<file path="config.mk">
export PLATFORM = ihp-sg13g2
export DESIGN_NAME = serial_tx_arbiter
export DESIGN_NICKNAME = d
export VERILOG_FILES = /design/src/rtl/serial_pkg.sv /design/src/rtl/serial_rr_pick.sv /design/src/rtl/serial_tx_arbiter.sv
export SDC_FILE = /design/constraint.sdc
export NUM_CORES = 1
export LEC_CHECK = 0
export CORE_AREA = 18 18 81 84
export DETAILED_ROUTE_END_ITERATION = 8
export DIE_AREA = 0 0 99 102
export DONT_BUFFER_PORTS = 1
export MAX_ROUTING_LAYER = Metal4
export PLACE_DENSITY_LB_ADDON = 0.08
export SLEW_MARGIN = 20
export SYNTH_ARGS = -nofsm -noshare
export SYNTH_HDL_FRONTEND = slang
export SYNTH_SLANG_ARGS = --single-unit
</file>
<file path="constraint.sdc">
create_clock -name CLK -period 0.95 [get_ports CLK]
set_input_delay 0.0475 -clock CLK [delete_from_list [all_inputs] [get_ports CLK]]
set_output_delay 0.0475 -clock CLK [all_outputs]
set_load 0.01 [all_outputs]
</file>
<file path="src/rtl/serial_pkg.sv">
// serial_pkg: shared definitions for the serial TX arbiter.
//   state_t   : arbiter FSM encoding (ST_IDLE=0, ST_LOCK=1)
//   NREQ_DEF  : default number of requester ports
//   TMO_W     : width of the idle-owner timeout counter / CFG_TMO
package serial_pkg;
  typedef enum logic {
    ST_IDLE = 1'b0,
    ST_LOCK = 1'b1
  } state_t;

  localparam int NREQ_DEF = 4;
  localparam int TMO_W    = 16;
endpackage

</file>
<file path="src/rtl/serial_rr_pick.sv">
// serial_rr_pick: combinational round-robin picker.
//   req [NREQ] : request vector
//   ptr [IDW]  : highest-priority index this round (must be < NREQ)
//   any        : at least one request present
//   idx [IDW]  : first asserted index at or after ptr, wrapping NREQ-1 -> 0
module serial_rr_pick
  import serial_pkg::*;
#(
  parameter int NREQ = NREQ_DEF,
  parameter int IDW  = 3
) (
  input  logic [NREQ-1:0] req,
  input  logic [IDW-1:0]  ptr,
  output logic            any,
  output logic [IDW-1:0]  idx
);
  localparam int PW = (NREQ > 1) ? $clog2(NREQ) : 1;

  function automatic int wrap_add(input int a, input int b);
    int s;
    s = a + b;
    return (s >= NREQ) ? s - NREQ : s;
  endfunction

  // Scan from the farthest offset down to offset 0 so the nearest
  // request to ptr is the last (winning) assignment.
  always_comb begin
    any = 1'b0;
    idx = '0;
    for (int i = NREQ - 1; i >= 0; i--) begin
      if (req[PW'(wrap_add(int'(ptr), i))]) begin
        any = 1'b1;
        idx = IDW'(wrap_add(int'(ptr), i));
      end
    end
  end
endmodule

</file>
<file path="src/rtl/serial_tx_arbiter.sv">
// serial_tx_arbiter: locks the UART TX byte stream to one requester for a
// whole message (until R_LAST), round-robin between messages.
//   CLK, RST     : clock, asynchronous active-high reset
//   R_STB/R_DATA/R_LAST/R_ACK : per-requester byte stream (8 bits each)
//   O_STB/O_DATA/O_ACK        : byte stream toward the transmitter FIFO
//   O_OWNER, O_BUSY           : current owner / lock held
//   CFG_TMO      : idle-owner timeout in cycles, 0 = off
// Build option: define SERIAL_TX_ARB_TIMEOUT_EN to release a lock whose
// owner has had R_STB low for CFG_TMO consecutive cycles; otherwise
// CFG_TMO is ignored and only R_LAST or RST releases the lock.
module serial_tx_arbiter
  import serial_pkg::*;
#(
  parameter int NREQ = NREQ_DEF,
  parameter int IDW  = 3
) (
  input  logic              CLK,
  input  logic              RST,
  input  logic [NREQ-1:0]   R_STB,
  input  logic [8*NREQ-1:0] R_DATA,
  input  logic [NREQ-1:0]   R_LAST,
  output logic [NREQ-1:0]   R_ACK,
  output logic              O_STB,
  output logic [7:0]        O_DATA,
  input  logic              O_ACK,
  output logic [IDW-1:0]    O_OWNER,
  output logic              O_BUSY,
  input  logic [TMO_W-1:0]  CFG_TMO
);
  localparam int PW = (NREQ > 1) ? $clog2(NREQ) : 1;

  state_t         r_state, w_state_nx;
  logic [IDW-1:0] r_owner, w_owner_nx;
  logic [IDW-1:0] r_rr_ptr, w_ptr_nx;
  logic           w_any;
  logic [IDW-1:0] w_pick;
  logic [PW-1:0]  w_own;
  logic           w_own_stb, w_own_last, w_lock;
  logic [7:0]     w_own_data;
  logic           w_tmo_hit;

  function automatic logic [IDW-1:0] ptr_inc(input logic [IDW-1:0] v);
    return (int'(v) >= NREQ - 1) ? '0 : v + 1'b1;
  endfunction

  serial_rr_pick #(.NREQ(NREQ), .IDW(IDW)) u_pick (
    .req (R_STB),
    .ptr (r_rr_ptr),
    .any (w_any),
    .idx (w_pick)
  );

  assign w_lock     = (r_state == ST_LOCK);
  assign w_own      = r_owner[PW-1:0];
  assign w_own_stb  = R_STB[w_own];
  assign w_own_last = R_LAST[w_own];
  assign w_own_data = R_DATA[{w_own, 3'b000} +: 8];

  assign O_BUSY  = w_lock;
  assign O_OWNER = r_owner;

  for (genvar k = 0; k < NREQ; k++) begin : g_ack
    assign R_ACK[k] = w_lock && (w_own == PW'(k)) && O_ACK && R_STB[k];
  end

`ifdef SERIAL_TX_ARB_TIMEOUT_EN
  logic [TMO_W-1:0] r_tmo_cnt;

  // Counts consecutive owner-idle cycles; held at 0 outside LOCK so every
  // new lock starts from zero.
  always_ff @(posedge CLK or posedge RST) begin
    if (RST)                     r_tmo_cnt <= '0;
    else if (!w_lock || w_own_stb) r_tmo_cnt <= '0;
    else                         r_tmo_cnt <= r_tmo_cnt + 1'b1;
  end

  // Only fires while the owner is idle, so a byte on offer is never dropped.
  assign w_tmo_hit = w_lock && !w_own_stb && (CFG_TMO != '0) &&
                     (r_tmo_cnt == CFG_TMO);
`else
  logic w_unused_tmo;
  assign w_unused_tmo = ^CFG_TMO;
  assign w_tmo_hit    = 1'b0;
`endif

  always_ff @(posedge CLK or posedge RST) begin
    if (RST) begin
      r_state  <= ST_IDLE;
      r_owner  <= '0;
      r_rr_ptr <= '0;
    end else begin
      r_state  <= w_state_nx;
      r_owner  <= w_owner_nx;
      r_rr_ptr <= w_ptr_nx;
    end
  end

  always_comb begin
    w_state_nx = r_state;
    w_owner_nx = r_owner;
    w_ptr_nx   = r_rr_ptr;
    O_STB      = 1'b0;
    O_DATA     = '0;
    unique case (r_state)
      // Arbitration cycle: no byte passes, the winner owns from next edge.
      ST_IDLE: begin
        if (w_any) begin
          w_state_nx = ST_LOCK;
          w_owner_nx = w_pick;
        end
      end
      ST_LOCK: begin
        O_STB  = w_own_stb;
        O_DATA = w_own_data;
        // Releasing owner drops to lowest priority for the next round.
        if ((w_own_stb && O_ACK && w_own_last) || w_tmo_hit) begin
          w_state_nx = ST_IDLE;
          w_ptr_nx   = ptr_inc(r_owner);
        end
      end
    endcase
  end
endmodule

</file>
# --- Word-level counts from Yosys, hierarchy flattened ---
# Cells that the tools add are included.
op_classes:
  n_eq_ne: 3
  n_shift: 1
  muxes: 34
  n_reduce_logical: 17
  bitwise_logic: 1
  addsub: 8
  magnitude_cmp: 10
op_table:
  columns: ["op", "count"]
  rows:
  - ["$shiftx A32 B6 Y8", 1]
  - ["$mux W3", 9]
  - ["$mux W1", 17]
  - ["$lt A2 B4 Y1 const B", 4]
  - ["$logic_and A1 B1 Y1", 14]
  - ["$bmux W1 S2", 6]
  - ["$ge A4 B3 Y1 const B", 3]
  - ["$sub A3 B3 Y3 const B", 4]
  - ["$add A3 B2 Y4 const B", 2]
  - ["$mux W8", 1]
  - ["$add A3 B1 Y4 const B", 1]
  - ["$eq A2 B2 Y1 const B", 2]
  - ["$reduce_and A2 Y1", 2]
  - ["$add A3 B1 Y3 const B", 1]
  - ["$ge A3 B2 Y1 const B", 1]
  - ["$ge A3 B3 Y1 const B", 1]
  - ["$lt A2 B3 Y1 const B", 1]
  - ["$eq A2 B1 Y1 const B", 1]
  - ["$logic_not A2 Y1", 1]
  - ["$pmux W1 S2", 1]
  - ["$not A1 Y1", 1]
word_totals:
  inputBits: 59
  elab_cells: 77
  register_bits: 7
  out_inout_bits: 17

# --- Logic depth before layout (Yosys ltp) ---
# Gate-level depths: netlist of run 1.
logic_depth:
  word_depth: 12
  ltp_mapped: 5

# --- Cells and area by module ---
# From an unflattened synthesis of run 1, not the netlist that was laid out.
hier_totals:
  cells_unflattened: 84
  area_unflattened_um2: 1333.5
modules_own_cells:
  columns: ["mod", "cells_each", "area_per_inst_um2", "instances", "seq_area_each_um2"]
  rows:
  - ["serial_tx_arbiter", 59, 1094.1, 1, 293.9]
  - ["serial_rr_pick", 25, 239.4, 1, 0.0]

# --- Worst setup path before layout of run 1 ---
# OpenSTA, ideal clock, no wires.
synth_timing:
  path_kind: "register to register"
  from: "register r_owner[1], in the netlist O_OWNER[1]"
  to: "register r_rr_ptr[0]"
  arrival_time_ps: 837
  stages_incl_launch_ff: 5
  path_buffers: 0
  setup_ps: 122
  path_slack_ps: -9
  path_cell_list: "dfrbpq_1 > nand3_1 > nand2b_2 > o21ai_1 > mux2_1"
synth_between:
  elab_chain_cells: 5
  elab_cells_between_ends: 9
synth_rtl:
  columns: ["item", "line_no", "source"]
  rows:
  - ["start, declared", "serial_tx_arbiter.sv:33", "logic [IDW-1:0] r_owner, w_owner_nx;"]
  - ["start signal, assigned", "serial_tx_arbiter.sv:93", "r_owner <= w_owner_nx;"]
  - ["$bmux W1 S2", "serial_tx_arbiter.sv:55", "assign w_own_stb = R_STB[w_own];"]
  - ["$mux W1 (implied by the code)", "serial_tx_arbiter.sv:55", null]
  - ["$logic_and A1 B1 Y1 (2 in a row)", "serial_tx_arbiter.sv:116", "if ((w_own_stb && O_ACK && w_own_last) || w_tmo_hit) begin"]
  - ["$reduce_and A2 Y1 (no source line)", null, null]
  - ["end signal, assigned", "serial_tx_arbiter.sv:94", "r_rr_ptr <= w_ptr_nx;"]
  - ["end, declared", "serial_tx_arbiter.sv:34", "logic [IDW-1:0] r_rr_ptr, w_ptr_nx;"]
# Several ways; a longest one is shown, not always the timed one. The select of a mux whose other input is x is not followed.
# A chain may end at the register's enable or synchronous reset.

# --- Worst setup path after layout of run 1 ---
layout_timing:
  from: "register r_owner[0], in the netlist O_OWNER[0]"
  to: "output O_DATA[3]"
layout_between:
  elab_chain_cells: 2
layout_rtl:
  columns: ["item", "line_no", "source"]
  rows:
  - ["$shiftx A32 B6 Y8", "serial_tx_arbiter.sv:57", "assign w_own_data = R_DATA[{w_own, 3'b000} +: 8];"]
  - ["$mux W8", "serial_tx_arbiter.sv:104", "unique case (r_state)"]
  - ["end, declared", "serial_tx_arbiter.sv:24", "output logic [7:0] O_DATA,"]
# Every way passes these cells.

==> out/qor.csv, run 1 <==
stage,metric,value,unit
run_status,status,finished clean,
placed_design,place_area,1220,um^2
pwr,power.density,1320,nW/um^2
yosys,syn-num-nets,130,
die,die_h,102,um
sta,relSlewSlack,91.5,%
yosys,synth_area,1140,um^2
worst_setup_path,cp-start-kind,flop,
clock_tree,clk_pin_slew,40,ps
yosys,ys_ff_latch,5,
worst_setup_path,end_kind,output pin,
finish,post-route-util,34.1,%
hold_path,hold_depth,2,
detailed_routing,wl_metal2,1730,um
detailed_routing,dr.pass1.iters,4,
worst_setup_path,timing.rr.start,O_OWNER[1],
global_route,grt_pass1_vias,602,
sta,rsz0062_at_grt,true,
die,die_area,10100,um^2
detailed_routing,ant_nets,0,
detailed_routing,dr_wl_metal3,1450,um
job,maxCapViolCount,0,
detailed_routing,vias,538,
placed_design,hpwlAfterDp,2780,um
sta,setup_viol,0,
sta,fin_crit_sh,98.6,%
clock_tree,cts.path.max_buffers,2,
yosys,synth.area.top_cells,"mux4_1, dfrbpq_1, mux2_1",
sta,worst_pin_slew,214,ps
sta,max_freq,1070,MHz
pwr,ir_drop,8860,uV
placed_design,gp_congestion,0.593,
detailed_routing,drc_errors,0,
worst_setup_path,path_buf_inv,2,
yosys,synth_cell_types,22,
finish,final_cell_area,1370,um^2
sta,skew,5.64,ps
global_route,grt_max_degree,9,
sta,drv_fanout,0,
die,taps,0,
worst_setup_path,crit_path_top_delay_cell,dfrbpq_2,
worst_setup_path,crit_family,flip-flops,
clock_tree,htreeDepth,1,
detailed_routing,dr_wl_metal4,0,um
worst_setup_path,critPathMaxFanout,8,
global_route,grt_util_all_layers,5.79,%
clock_tree,clock_latency,140,ps
finish,n_fill_cell,280,
clock_tree,cts.sinks,5,
global_route,overflow,0,
hold_path,hp-class,primary input to flop,
detailed_routing,wirelength,3180,um
hold_path,holdPathEnd,O_BUSY,
die,design.core.area,4010,um^2
worst_setup_path,regToRegSetupSlack,20,ps
worst_setup_path,reg2regPathDepth,5,
placed_design,numPortBuffers,0,
worst_setup_path,arrival,890,ps
sta,hold_violations,0,
detailed_routing,vias_per_cell,6.04,
detailed_routing,drtIter0Drc,15,
yosys,yosysWarnings,1,
pwr,p_leak,170,nW
worst_setup_path,max_stage_delay,240,ps
yosys,synth.largest_area_cell,mux4_1,
die,placementRows,17,
finish,layout.nets,149,
finish,final_cell_mix,"buf_2, buf_1, inv_1, mux4_1, mux2_1",
global_route,grt_pass1_wl,4490,um
finish,synthToLayoutAreaGrowth,19.7,%
yosys,avgSynthCellArea,16.1,um^2
detailed_routing,wl_per_cell,35.7,um
clock_tree,cts_tree,done,
sta,whs,73.4,ps
worst_setup_path,cp_cell_sequence,"buf_8, buf_16, mux4_1, and2_2",
worst_setup_path,required,900,ps
pwr,finalPower,1.80,mW
worst_setup_path,path_class,flop to output pin,
clock_tree,cts_buffers,3,
die,die_x,99,um
finish,num_antenna_cells,0,
die,pin_count,76,
sta,final_max_slew_viol_count,0,
yosys,yosysSeqAreaShare,21.4,%
clock_tree,ctsRootBufferMaster,buf_2,
yosys,synth_top_area_share,26.7,%
sta,post-route-min-period,937,ps
hold_path,hp-start,R_STB[0],
worst_setup_path,rr_endpoint,r_rr_ptr[0],
global_route,antenna_found_initial,0,
finish,drive_above_1_share,28.1,%
die,start_util,28.5,%
yosys,syn_inst,71,
[cells in the mapped netlist, drive strengths merged]
cell type,n
nand2b,3
a21o,1
tielo,1
o21ai,4
and2,9
nand3,1
nor3,5
dfrbpq,5
buf,5
inv,8
nor2b,2
or2,1
mux4,8
mux2,7
a21oi,5
xor2,1
nand3b,2
nor2,2
nand4,1
[worst register-to-register path, delay by kind of cell, from the launching register on]
family,cells,stage delay [ps]
AOI/OAI and AO/OA,1,100
buffers and inverters,1,120
DFF,1,210
muxes,1,160
and+or+nand+nor,2,240
[sequential cells by signal, indices dropped and copies added (netlist names)]
signal,cells
O_OWNER,2
r_rr_ptr,2
O_BUSY,1
[where the power goes]
group | internal [mW] | switching (mW) | total [mW]
Combinational | 0.748 | 0.441 | 1.19
Sequential | 0.413 | 0.0780 | 0.492
Clock | 0.0651 | 0.0540 | 0.119
Total | 1.23 | 0.573 | 1.80
[repair_timing]
item,CTS,global route
setup buffers,1,0
endpoints found under the hold margin,0,0
hold buffers,0,0
setup endpoints to repair,10,12
pin swaps,1,1
gates resized for setup,8,13
[per-stage QoR]
step | worst slack [ps] | setup TNS, ps | cells
floorplan | 15.1 | 0 | 71
global placement | -73.0 | -462 | 84
detailed placement | -82.1 | -479 | 84
CTS | 2.78 | 0 | 89
global route | -63.1 | -378 | 89
finish | 13.2 | 0 | 89
[routing by layer]
| metal | vias up | track usage (%) | share of wire [%] |
|---|---|---|---|
| Metal1 | 298 | - | - |
| Metal2 | 240 | 11.0 | 54 |
| Metal3 | 0 | 6.28 | 46 |
| Metal4 | 0 | 0 | 0 |
| Metal5 | - | - | 0 |
[cells by family (layout without fill, tap and decap cells)]
group | count (synthesis) | in the layout | share of synthesized area [%]
DFF | 5 | 5 | 21.4
AOI/OAI and AO/OA | 10 | 10 | 8.25
buffers and inverters | 13 | 31 | 9.05
other | 1 | 1 | 0.635
muxes | 15 | 15 | 37.8
and+or+nand+nor | 26 | 26 | 21.6
xor gates and xnor gates | 1 | 1 | 1.27
[cell type report]
type | count | area [um^2] | area share, %
timing repair buffer | 19 | 227 | 16.6
tie | 1 | 7.26 | 0.531
clock buffer | 3 | 27.2 | 1.99
multi-input combinational | 52 | 807 | 59.0
inverter | 8 | 45.4 | 3.32
clock inverter | 1 | 5.44 | 0.398
sequential | 5 | 249 | 18.2
[worst max path at each step]
stage               startpoint           to  slack (ps)  depth (start not counted)
floorplan           O_OWNER[0]  r_rr_ptr[0]          20                          4
global placement    O_OWNER[0]    O_DATA[5]         -70                          4
detailed placement  O_OWNER[0]    O_DATA[4]         -80                          4
CTS                 O_OWNER[1]    O_DATA[4]           3                          4
global route        O_OWNER[0]  r_rr_ptr[0]         -60                          5
finish              O_OWNER[0]    O_DATA[3]          10                          4
No activity file was read; power rests on OpenSTA's default activity.
==> run 2, diff against run 1 <==
--- a/config.mk
+++ b/config.mk
@@ -5,9 +5,11 @@
 export SDC_FILE = /design/constraint.sdc
 export NUM_CORES = 1
 export LEC_CHECK = 0
-export CORE_AREA = 18 18 81 84
+export CELL_PAD_IN_SITES_DETAIL_PLACEMENT = 1
+export CELL_PAD_IN_SITES_GLOBAL_PLACEMENT = 2
+export CORE_AREA = 18 18 83 86
 export DETAILED_ROUTE_END_ITERATION = 8
-export DIE_AREA = 0 0 99 102
+export DIE_AREA = 0 0 101 104
 export DONT_BUFFER_PORTS = 1
 export MAX_ROUTING_LAYER = Metal4
 export PLACE_DENSITY_LB_ADDON = 0.08
==> run 2 against run 1 <==
Cell area is 0.13% higher. Sequential share of layout area increased by 0.11 points. Worst setup slack got worse by 5.1 ps. Clock skew decreased by 5.5 ps. Final cell count grew 2.2%. Total power fell by 0.95%. Via count increased by 3.7%. First-iteration DRC count increased by 6.7%. Core utilization down 0.97 points. Global-route usage grew 0.15 points. Combinational power about the same. Die area increased by 4.0%. Critical path type is now flop to flop. Critical endpoint is now r_rr_ptr[1]. Largest power group unchanged.
==> out/qor.csv, run 2 (synthesis gave the netlist of run 1 again) <==
stage,metric,value,unit
finish,synthToLayoutAreaGrowth,19.8,%
pwr,power.density,1300,nW/um^2
clock_tree,holdBufCountCts,0,
sta,worst_pin_slew,231,ps
die,placementRows,17,
clock_tree,cts_buffers,3,
die,design.core.area,4130,um^2
global_route,grt_max_degree,8,
clock_tree,cts_tree,done,
detailed_routing,vias_per_cell,6.13,
clock_tree,clk_pin_slew,40,ps
global_route,grt_pass1_vias,638,
worst_setup_path,critPathMaxFanout,5,
worst_setup_path,required,980,ps
sta,setup_viol,0,
finish,num_antenna_cells,0,
finish,final_cell_mix,"buf_1, inv_1, mux4_1",
pwr,finalPower,1.78,mW
run_status,status,finished clean,
sta,max_freq,1060,MHz
sta,final_max_slew_viol_count,0,
die,die_x,101,um
detailed_routing,wl_per_cell,35.9,um
sta,skew,0.118,ps
finish,final_cell_area,1370,um^2
global_route,grt_pass1_wl,4780,um
finish,layout.nets,151,
detailed_routing,drtIter0Drc,16,
sta,post-route-min-period,942,ps
placed_design,numPortBuffers,0,
global_route,grt_util_all_layers,5.94,%
sta,hold_violations,0,
global_route,overflow,0,
placed_design,hpwlAfterDp,2920,um
die,die_h,104,um
clock_tree,cts.path.max_buffers,2,
detailed_routing,drc_errors,0,
placed_design,pre_cts_slack,-136,ps
worst_setup_path,arrival,970,ps
die,start_util,27.7,%
worst_setup_path,path_class,flop to flop,
sta,rsz0062_at_grt,true,
pwr,ir_drop,9120,uV
detailed_routing,dr.pass1.iters,4,
job,maxCapViolCount,0,
placed_design,place_area,1220,um^2
sta,whs,75.6,ps
sta,relSlewSlack,90.8,%
worst_setup_path,cp-start-kind,flop,
clock_tree,clock_latency,140,ps
finish,n_fill_cell,310,
sta,setup_ws,8.17,ps
placed_design,gp_congestion,0.647,
die,pin_count,76,
die,taps,0,
finish,final_common_cell,buf_1,
pwr,p_leak,171,nW
sta,drv_fanout,0,
detailed_routing,wirelength,3270,um
detailed_routing,vias,558,
clock_tree,cts.sinks,5,
detailed_routing,ant_nets,0,
clock_tree,htreeDepth,1,
die,die_area,10500,um^2
hold_path,hp-class,primary input to flop,
sta,fin_crit_sh,99.1,%
worst_setup_path,end_kind,flop,
clock_tree,ctsRootBufferMaster,buf_2,
sta,final.setup.tns,0,ps
global_route,antenna_found_initial,0,
finish,drive_above_1_share,24.2,%
==> run 2: cell types whose count changed in the layout (fill, tap and decap cells not counted), sizes merged <==
cell	previous run	this run
buf	22	24
==> run 2: final cells by class <==
cell class | instances | area [um^2] | share of cell area (%)
multi-input combinational | 52 | 807 | 58.9
sequential | 5 | 250 | 18.3
timing repair buffer | 21 | 229 | 16.7
inverter | 8 | 43.5 | 3.18
clock buffer | 3 | 27.2 | 1.99
tie | 1 | 7.26 | 0.530
clock inverter | 1 | 5.44 | 0.397
==> run 2: critical path, stage by stage (launching register included) <==
cell and delay (ps):
dfrbpq_2 190, buf_8 80, mux2_1 140, nand3b_1 80, o21ai_1 50, buf_2 120
mux2_1 160
==> run 2: per-layer routing <==
metal | vias to the layer above | track usage (%) | part of all wire [%] | wire length, um
Metal3 | 0 | 7.17 | 44 | 1430
Metal4 | 0 | 0 | 0 | 0
Metal5 | - | - | 0 | 0
Metal2 | 254 | 10.2 | 56 | 1840
Metal1 | 304 | - | - | -
==> run 2: worst paths after layout <==
check                               to         from  slack (ps)  depth (start not counted)
max                        r_rr_ptr[1]   O_OWNER[0]           8                          6
min                             O_BUSY     R_STB[0]          80                          2
max reg2reg                r_rr_ptr[1]   O_OWNER[0]           8                          6
min reg2reg                r_rr_ptr[0]  r_rr_ptr[0]         350                          1
max in group asynchronous   O_OWNER[1]          RST         790                          1
min in group asynchronous       O_BUSY          RST         140                          1
==> run 2: through the flow <==
step	instances	utilization, %
2_1_floorplan	71	-
3_3_place_gp	84	29.6
3_5_place_dp	84	29.6
4_1_cts	90	32.1
5_1_grt	91	33.1
6_report	91	33.1
==> run 2: what timing repair did <==
action,4_1_cts,5_1_grt
pin swaps,1,2
hold endpoints to repair,0,0
setup buffers,2,1
endpoints found under the setup margin,13,13
gates resized for setup,11,8
==> run 2: power breakdown <==
group | internal, mW | switching [mW]
Combinational | 0.729 | 0.462
Clock | 0.0650 | 0.0534
Sequential | 0.415 | 0.0574
Total | 1.21 | 0.573
